File: src/rtl/seq001_frame_tx_if.sv
// Handshake and serial-line bundle for seq001_frame_tx.
// The block is the slave: it accepts words and drives the serial line.
interface seq001_frame_tx_if #(
  parameter int DATA_W = 8
);
  logic              tx_valid;
  logic [DATA_W-1:0] tx_data;
  logic              tx_ready;
  logic              ser_out;
  logic              ser_en;
  logic              busy;
  logic              frame_done;

  modport master (
    output tx_valid, tx_data,
    input  tx_ready, ser_out, ser_en, busy, frame_done
  );

  modport slave (
    input  tx_valid, tx_data,
    output tx_ready, ser_out, ser_en, busy, frame_done
  );
endinterface

File: src/rtl/seq001_frame_tx.sv
// Serial "001"-sync frame transmitter, first sync bit one cycle after accept, MSB-first payload with a 1 stuffed after every 0.
// tx_ready is high only in IDLE; tx_valid seen while a frame is in flight is ignored.
module seq001_frame_tx #(
  parameter int DATA_W = 8
) (
  input  logic clk,
  input  logic reset,
  seq001_frame_tx_if.slave bus
);

  localparam int CNT_W = (DATA_W > 1) ? $clog2(DATA_W) : 1;

  typedef enum logic [2:0] {
    IDLE  = 3'd0,
    SYNC0 = 3'd1,
    SYNC1 = 3'd2,
    SYNC2 = 3'd3,
    DATA  = 3'd4,
    STUFF = 3'd5
  } state_t;

  state_t            state_q, state_d;
  logic [DATA_W-1:0] shreg_q, shreg_d;
  logic [CNT_W-1:0]  cnt_q, cnt_d;
  logic              ser_out_q, ser_out_d;
  logic              ser_en_q, ser_en_d;
  logic              busy_q, busy_d;
  logic              frame_done_q, frame_done_d;
  logic              last_bit;

  assign last_bit = (cnt_q == '0);

  // state_q names the bit currently on the line; outputs are computed for state_d
  always_comb begin
    state_d = state_q;
    shreg_d = shreg_q;
    cnt_d   = cnt_q;
    unique case (state_q)
      IDLE: begin
        if (bus.tx_valid) begin
          state_d = SYNC0;
          shreg_d = bus.tx_data;
          cnt_d   = '0;
        end
      end
      SYNC0: state_d = SYNC1;
      SYNC1: state_d = SYNC2;
      SYNC2: begin
        state_d = DATA;
        cnt_d   = CNT_W'(DATA_W - 1);
      end
      DATA: begin
        if (!shreg_q[DATA_W-1]) begin
          state_d = STUFF;
        end else if (last_bit) begin
          state_d = IDLE;
        end else begin
          shreg_d = shreg_q << 1;
          cnt_d   = cnt_q - CNT_W'(1);
        end
      end
      STUFF: begin
        if (last_bit) begin
          state_d = IDLE;
        end else begin
          state_d = DATA;
          shreg_d = shreg_q << 1;
          cnt_d   = cnt_q - CNT_W'(1);
        end
      end
      default: state_d = IDLE;
    endcase

    ser_en_d = (state_d != IDLE);
    busy_d   = (state_d != IDLE);
    if (state_d == DATA) begin
      ser_out_d = shreg_d[DATA_W-1];
    end else begin
      ser_out_d = !((state_d == SYNC0) || (state_d == SYNC1));
    end
    // The final frame bit is the last data bit when it is 1, otherwise its stuff bit.
    frame_done_d = ((state_d == DATA) && (cnt_d == '0) && shreg_d[DATA_W-1]) ||
                   ((state_d == STUFF) && (cnt_d == '0));
  end

  always_ff @(posedge clk or posedge reset) begin
    if (reset) begin
      state_q      <= IDLE;
      shreg_q      <= '0;
      cnt_q        <= '0;
      ser_out_q    <= 1'b1;
      ser_en_q     <= 1'b0;
      busy_q       <= 1'b0;
      frame_done_q <= 1'b0;
    end else begin
      state_q      <= state_d;
      shreg_q      <= shreg_d;
      cnt_q        <= cnt_d;
      ser_out_q    <= ser_out_d;
      ser_en_q     <= ser_en_d;
      busy_q       <= busy_d;
      frame_done_q <= frame_done_d;
    end
  end

  assign bus.tx_ready   = (state_q == IDLE);
  assign bus.ser_out    = ser_out_q;
  assign bus.ser_en     = ser_en_q;
  assign bus.busy       = busy_q;
  assign bus.frame_done = frame_done_q;

endmodule

File: src/flat_wrapper.sv
// flat-port wrapper written by rule: the top's interface ports become plain ports
module seq001_frame_tx_flat 
#(
  parameter int DATA_W = 8
)
  (clk, reset, bus_tx_valid, bus_tx_data, bus_tx_ready, bus_ser_out, bus_ser_en, bus_busy, bus_frame_done);
  seq001_frame_tx_if #(.DATA_W(DATA_W)) bus_i ();
  input  logic clk;
  input  logic reset;
  input wire logic [$bits(bus_i.tx_valid)-1:0] bus_tx_valid;
  input wire logic [$bits(bus_i.tx_data)-1:0] bus_tx_data;
  output wire logic [$bits(bus_i.tx_ready)-1:0] bus_tx_ready;
  output wire logic [$bits(bus_i.ser_out)-1:0] bus_ser_out;
  output wire logic [$bits(bus_i.ser_en)-1:0] bus_ser_en;
  output wire logic [$bits(bus_i.busy)-1:0] bus_busy;
  output wire logic [$bits(bus_i.frame_done)-1:0] bus_frame_done;
  assign bus_i.tx_valid = bus_tx_valid;
  assign bus_i.tx_data = bus_tx_data;
  assign bus_tx_ready = bus_i.tx_ready;
  assign bus_ser_out = bus_i.ser_out;
  assign bus_ser_en = bus_i.ser_en;
  assign bus_busy = bus_i.busy;
  assign bus_frame_done = bus_i.frame_done;
  seq001_frame_tx #(.DATA_W(DATA_W)) u_core (.clk(clk), .reset(reset), .bus(bus_i));
endmodule
File: config.mk
export PLATFORM = asap7
export DESIGN_NAME = seq001_frame_tx_flat
export DESIGN_NICKNAME = d
export VERILOG_FILES = /design/src/rtl/seq001_frame_tx_if.sv /design/src/rtl/seq001_frame_tx.sv /design/src/flat_wrapper.sv
export SDC_FILE = /design/constraint.sdc
export NUM_CORES = 1
export LEC_CHECK = 0
export ABC_AREA = 1
export BUFFER_PORTS_ARGS = -buffer_cell BUFx2_ASAP7_75t_R
export CAP_MARGIN = 20
export CORE_MARGIN = 0.5
export CORE_UTILIZATION = 40
export CORNER = TC
export DETAILED_ROUTE_END_ITERATION = 12
export PLACE_DENSITY = 0.58
export SYNTH_ARGS = -nofsm -noshare
export SYNTH_HDL_FRONTEND = slang
export SYNTH_SLANG_ARGS = --single-unit
File: constraint.sdc
# times in ps, capacitances in fF
create_clock -name clk -period 270 [get_ports clk]
set_input_delay 13.5 -clock clk [delete_from_list [all_inputs] [get_ports clk]]
set_output_delay 13.5 -clock clk [all_outputs]
set_load 1 [all_outputs]
==> results of run 1 <==
[synth_stat cells]
master and number:
AND2x2 1, AND3x1 1, AO21x1 3, AO22x2 1, AO32x1 4, AOI211x1 1, AOI21x1 4, BUFx12f 1
BUFx2 1, BUFx6f 2, DFFASRHQNx1 17, INVx1 23, INVx2 4, INVx3 1, INVx5 1, NAND2x1 13
NAND2x2 7, NAND3x1 2, NAND3x2 1, NOR2x1 10, NOR2x2 2, NOR3x1 5, OA21x2 6, OAI21x1 7
OR3x1 5, TIEHIx1 1
[tightest hold or removal path, cell delays in order]
cell and delay [ps]:
BUFx2 15, AO32x1 18, OA21x2 22
[area by class of cell]
type,count,area (um2)
fill,239,18.0
multi-input combinational,73,8.37
sequential,17,6.44
timing repair buffer,40,3.30
inverter,29,1.41
tap,46,1.34
tie,17,0.744
clock buffer,4,0.292
[worst max-delay path by stage]
stage	start	end	slack, ps	depth (start not counted)
floorplan	u_core.state_q[0]	u_core.shreg_q[6]	-3	8
global placement	u_core.state_q[2]	u_core.bus.frame_done	-1	9
detailed placement	u_core.state_q[2]	u_core.bus.frame_done	-0.2	9
CTS	u_core.state_q[2]	u_core.bus.frame_done	0.6	9
global route	u_core.state_q[0]	u_core.bus.frame_done	0.3	8
finish	u_core.state_q[1]	u_core.shreg_q[1]	10	8
[routing by layer]
layer	vias to the layer above	GRT usage (%)
M1	481	-
M7	-	0
M4	17	1.70
M2	609	15.4
M6	0	0
M5	0	3.50
M3	46	14.2
[cells by family (layout without fill, tap and decap cells)]
logic type	count (synthesis)	count (layout)	share of synthesized area, %
buf+inv	33	73	12.1
other cells	1	17	0.260
flops	17	17	38.3
simple gates	47	47	31.8
compound gates	26	26	17.5
[registers in the layout, indices dropped and copies added (netlist names)]
name,flops
u_core.bus.frame_done,1
u_core.bus.ser_en,1
u_core.bus.ser_out,1
u_core.cnt_q,3
u_core.shreg_q,8
u_core.state_q,3
[stage by stage]
| step | instances | utilization [%] | cell area, um2 |
|---|---|---|---|
| 2_1_floorplan | 140 | - | 17.5 |
| 3_3_place_gp | 217 | 53.0 | 21.1 |
| 3_5_place_dp | 217 | 53.0 | 21.1 |
| 4_1_cts | 225 | 54.5 | 21.7 |
| 5_1_grt | 226 | 54.9 | 21.9 |
| 6_report | 226 | 54.9 | 21.9 |
[report_power, final]
group / internal, mW / leakage, nW / total, mW / switching [mW]
registers: 0.123 / 2.86 / 0.147 / 0.0244
logic: 0.168 / 11.4 / 0.379 / 0.212
clock network: 0.0151 / 0.273 / 0.0386 / 0.0235
total: 0.305 / 14.6 / 0.565 / 0.260
[cells in the final DEF, fill, tap and decap left out, types with 4 or more instances in the layout]
cell / n
NOR2x1: 9
DFFASRHQNx1: 17
INVx1: 23
BUFx2: 24
NAND2x1: 13
BUFx3: 18
INVx2: 4
OR3x1: 4
OA21x2: 6
OAI21x1: 7
NAND2x2: 7
TIEHIx1: 17
AOI21x1: 4
AO32x1: 4
NOR3x1: 5
[repair_timing]
| action | in CTS | in global routing |
|---|---|---|
| endpoints found under the setup margin | 3 | 4 |
| pin swaps | 0 | 0 |
| endpoints found under the hold margin | 20 | 1 |
| hold buffers | 4 | 1 |
| gates resized for setup | 1 | 2 |
| setup buffers | 0 | 0 |
==> out/summary.txt, run 1 <==
area leader, netlist - DFFASRHQNx1
final hold vios - 0
Initial Util - 42.2%
post-synthesis cell area - 16.8 um2
Clock Skew - 3.35 ps
Setup TNS - 0 ps
Max VDD drop - 7390 uV
I/O pin total - 16
area of the die - 56.0 um2
DRC - 0
DRT iter0 DRCs - 18
TritonCTS clock tree - built
core area - 39.9 um2
power per cell area - 25800 nW/um2
Reg2Reg Capture Point - u_core.shreg_q[1]
sequential area share after synthesis - 38.3%
nets - 192
Top Metal Used - M5
RSZ-0062 raised after global routing - false
Worst setup EP type - flip-flop
Clock Latency Late Sink - 45 ps
M4 wire len - 15 um
pre-CTS WS - -0.214 ps
worst setup margin - 10.3 ps
detailed-route via count - 1153
Die W - 7.49 um
M2 WL - 108 um
Overflow after GRT - 0
RR Startpoint - u_core.state_q[1]
syn_area_per_cell - 0.136 um2
Max Cap Viol - 0
hold path cells - 3
Yosys top cell area share - 38.3%
crit path buf inv count - 2
Synth Register Bits - 17
Routed Wire Length - 274 um
Vias per Instance - 5.10
Final Max Slew Viols - 0
worst min path class - in -> reg
worst-path fanout max - 11
startpoint types - flip-flop
clock-pin slew on the worst setup and hold paths - 30 ps
f_max - 3850 MHz
Pleak - 14.6 nW
status - completed
Post-Synthesis Cells - 124
CP arrival - 289 ps
Post-DRT Antenna Nets - 0
FF-to-FF setup slack - 10 ps
crit-path max cell delay - 64 ps
routed len/inst - 1.21 um
overall routing resource usage - 7.09%
hpwl dp - 229 um
crit share post-route - 96.2%
worst rel slew slack - 77.4%
Least-Margin Pin Slew - 72.2 ps
first-pass GRT wire length - 498 um
clock sinks - 17
Synth-to-Final Area Change - 30.2%
largest net degree at the start of global routing - 18
CP Cell Sequence - BUFx6f -> INVx5 -> NOR2x2 -> NAND2x2 -> OAI21x1 -> OR3x2 -> NAND2x1 -> OA21x2
Num CTS Buffers - 3
IO Port Bufs - 15
router iterations before antenna repair - 2
sink of the worst hold path - u_core.shreg_q[5]
share of cells above drive strength 1 - 38.9%
Worst EP required - 299 ps
final hold slack - 4.61 ps
hold path start - bus_tx_data[5]
Setup Viol. Count Final - 0
die height - 7.49 um
Yosys cell types - 26
htree depth - 1
slowest stage cell, crit path - DFFASRHQNx1
reg2reg path depth - 8
synth top area cells - DFFASRHQNx1 38%, NAND2x1 6.8%, NAND2x2 6.1%, INVx1 6.0%, NOR2x1 5.2%
placer congestion estimate - 0.490
Antenna Diode Count - 0
fin crit period - 260 ps
WL M3 - 137 um
Clock Tree Root - BUFx2
PnR Total Power - 0.565 mW
critical path class - reg -> reg
synthesis warning total - 1
clock buffer depth - 2
Crit path max-delay family - simple AND/OR/NAND/NOR gates
Rows - 23
number of global-route vias before repair - 1156
Power figures use the tool's default switching activity.
==> inputs of run 2 (changes only) <==
--- a/config.mk
+++ b/config.mk
@@ -12,7 +12,7 @@
 export CORE_UTILIZATION = 40
 export CORNER = TC
 export DETAILED_ROUTE_END_ITERATION = 12
-export PLACE_DENSITY = 0.58
+export PLACE_DENSITY = 0.56
 export SYNTH_ARGS = -nofsm -noshare
 export SYNTH_HDL_FRONTEND = slang
 export SYNTH_SLANG_ARGS = --single-unit
==> constraint.sdc (replaced) <==
# times in ps, capacitances in fF
create_clock -name clk -period 250 [get_ports clk]
set_input_delay 12.5 -clock clk [delete_from_list [all_inputs] [get_ports clk]]
set_output_delay 12.5 -clock clk [all_outputs]
set_load 1 [all_outputs]
==> out/summary.txt, run 2 (same netlist as run 1, synthesis figures left out) <==
status - finished, violations left
failing checks - setup timing
share of cells above drive strength 1 - 43.2% (+4.3 points)
Rows - 23 (unchanged)
nets - 202 (+5.2%)
final hold slack - 3.74 ps (-0.869 ps)
max reg flops - 8 (unchanged)
area of the die - 56.0 um2 (unchanged)
critical path class - reg -> reg
Overflow after GRT - 0 (unchanged)
Die W - 7.49 um (unchanged)
die height - 7.49 um (unchanged)
worst rel slew slack - 53.3% (-24 points)
number of global-route vias before repair - 1183 (+2.3%)
Vias per Instance - 5.31 (+4.2%)
Clock Tree Root - BUFx2
crit share post-route - 102% (+5.9 points)
Pleak - 17.0 nW (+16%)
Post-DRT Antenna Nets - 0 (unchanged)
Setup Viol. Count Final - 4 (+4)
Max VDD drop - 8330 uV (+13%)
worst setup margin - -5.19 ps (-15.5 ps)
Routed Wire Length - 314 um (+15%)
most frequent cells in the layout - 24 x BUFx2, 23 x INVx1, 22 x BUFx3
TritonCTS clock tree - built
detailed-route via count - 1254 (+8.8%)
final hold vios - 0 (unchanged)
Least-Margin Pin Slew - 150 ps (+77.3 ps)
htree depth - 1 (unchanged)
Synth-to-Final Area Change - 38.6%
first-pass GRT wire length - 503 um (+1.0%)
clock sinks - 17 (unchanged)
worst-path fanout max - 8 (-3)
CP arrival - 284 ps (-5 ps)
RSZ-0062 raised after global routing - true
Setup TNS - -18.7 ps (-18.7 ps)
f_max - 3920 MHz (+1.8%)
fin crit period - 255 ps (-4.53 ps)
Antenna Diode Count - 0 (unchanged)
clock-pin slew on the worst setup and hold paths - 33 ps (+3 ps)
startpoint types - flip-flop
Max Cap Viol - 0 (unchanged)
IO Port Bufs - 15 (unchanged)
worst min path class - in -> reg
fill count - 211 (-12%)
hpwl dp - 239 um (+4.3%)
Clock Latency Late Sink - 46 ps (about the same)
largest register by flop count - u_core.shreg_q
Final Max Slew Viols - 0 (unchanged)
PnR Total Power - 0.682 mW (+21%)
DRT iter0 DRCs - 20 (+2)
clock buffer depth - 2 (unchanged)
power per cell area - 29200 nW/um2 (+13%)
Num CTS Buffers - 3 (unchanged)
largest net degree at the start of global routing - 18 (unchanged)
Worst setup EP type - flip-flop
most common cell after layout, fill and taps aside - BUFx2
core area - 39.9 um2 (unchanged)
Clock Skew - 5.00 ps (+1.65 ps)
Largest regs - u_core.shreg_q: 8 flops, u_core.cnt_q: 3 flops, u_core.state_q: 3 flops
Initial Util - 42.2% (unchanged)
router iterations before antenna repair - 4 (+2)
DRC - 0 (unchanged)
Worst EP required - 279 ps (-20 ps)
overall routing resource usage - 7.26% (+0.17 points)
I/O pin total - 16 (unchanged)
routed len/inst - 1.33 um (+9.7%)
pre-CTS WS - -2.57 ps (-2.35 ps)
placer congestion estimate - 0.490 (about the same)
==> run 2: stage by stage <==
stage / instances / utilization, % / area (um2)
after global placement: 212 / 52.3 / 20.9
after CTS: 226 / 55.7 / 22.2
after global routing: 236 / 58.4 / 23.3
after detailed placement: 212 / 52.3 / 20.9
after floorplan: 140 / - / 17.5
final: 236 / 58.4 / 23.3
==> run 2: routing by layer <==
metal,routed length (um),global-route usage (%),up-vias
M7,0,0,-
M6,0,0,0
M5,11,2.95,0
M4,16,1.85,17
M3,163,15.0,40
M2,121,15.5,696
M1,-,-,501
==> run 2: area by class of cell <==
type                       count  area (um2)  area share (%)
tap                           46        1.34            5.75
multi-input combinational     73        8.49            36.4
sequential                    17        6.44            27.6
inverter                      29        1.46            6.25
timing repair buffer          50        4.55            19.5
tie                           17       0.744            3.19
clock buffer                   4       0.292            1.25
==> run 2: critical path, cell delays in order, from the launching register on <==
cell,delay [ps]
DFFASRHQNx1,65
BUFx6f,26
INVx5,10
NOR2x2,13
NAND2x2,16
OAI21x1,14
OR3x1,32
BUFx6f,23
NAND2x1,12
OA21x2,23
==> run 2: final timing paths <==
| path | slack (ps) | end | startpoint | cells after the start |
|---|---|---|---|---|
| setup reg to reg | -5 | u_core.shreg_q[3] | u_core.state_q[1] | 9 |
| min in group asynchronous | 14 | u_core.bus.ser_en | reset | 3 |
| hold reg to reg | 69 | u_core.shreg_q[0] | u_core.shreg_q[0] | 2 |
| hold / removal | 4 | u_core.shreg_q[5] | bus_tx_data[5] | 3 |
| max in group asynchronous | 171 | u_core.bus.ser_out | reset | 3 |
| setup / recovery | -5 | u_core.shreg_q[3] | u_core.state_q[1] | 9 |
==> run 2: timing repair <==
item | 4_1_cts | 5_1_grt
hold buffers | 4 | 1
setup buffers | 6 | 10
setup endpoints to repair | 7 | 8
gates cloned | 0 | 0
resized for setup | 2 | 5
pin swaps | 0 | 8
endpoints found under the hold margin | 14 | 1
==> run 2: power breakdown <==
part           internal, mW  leakage [nW]  switching [mW]
Sequential            0.133          2.86          0.0227
Clock                0.0164         0.273          0.0267
Combinational         0.230          13.8           0.253
Total                 0.379          17.0           0.303
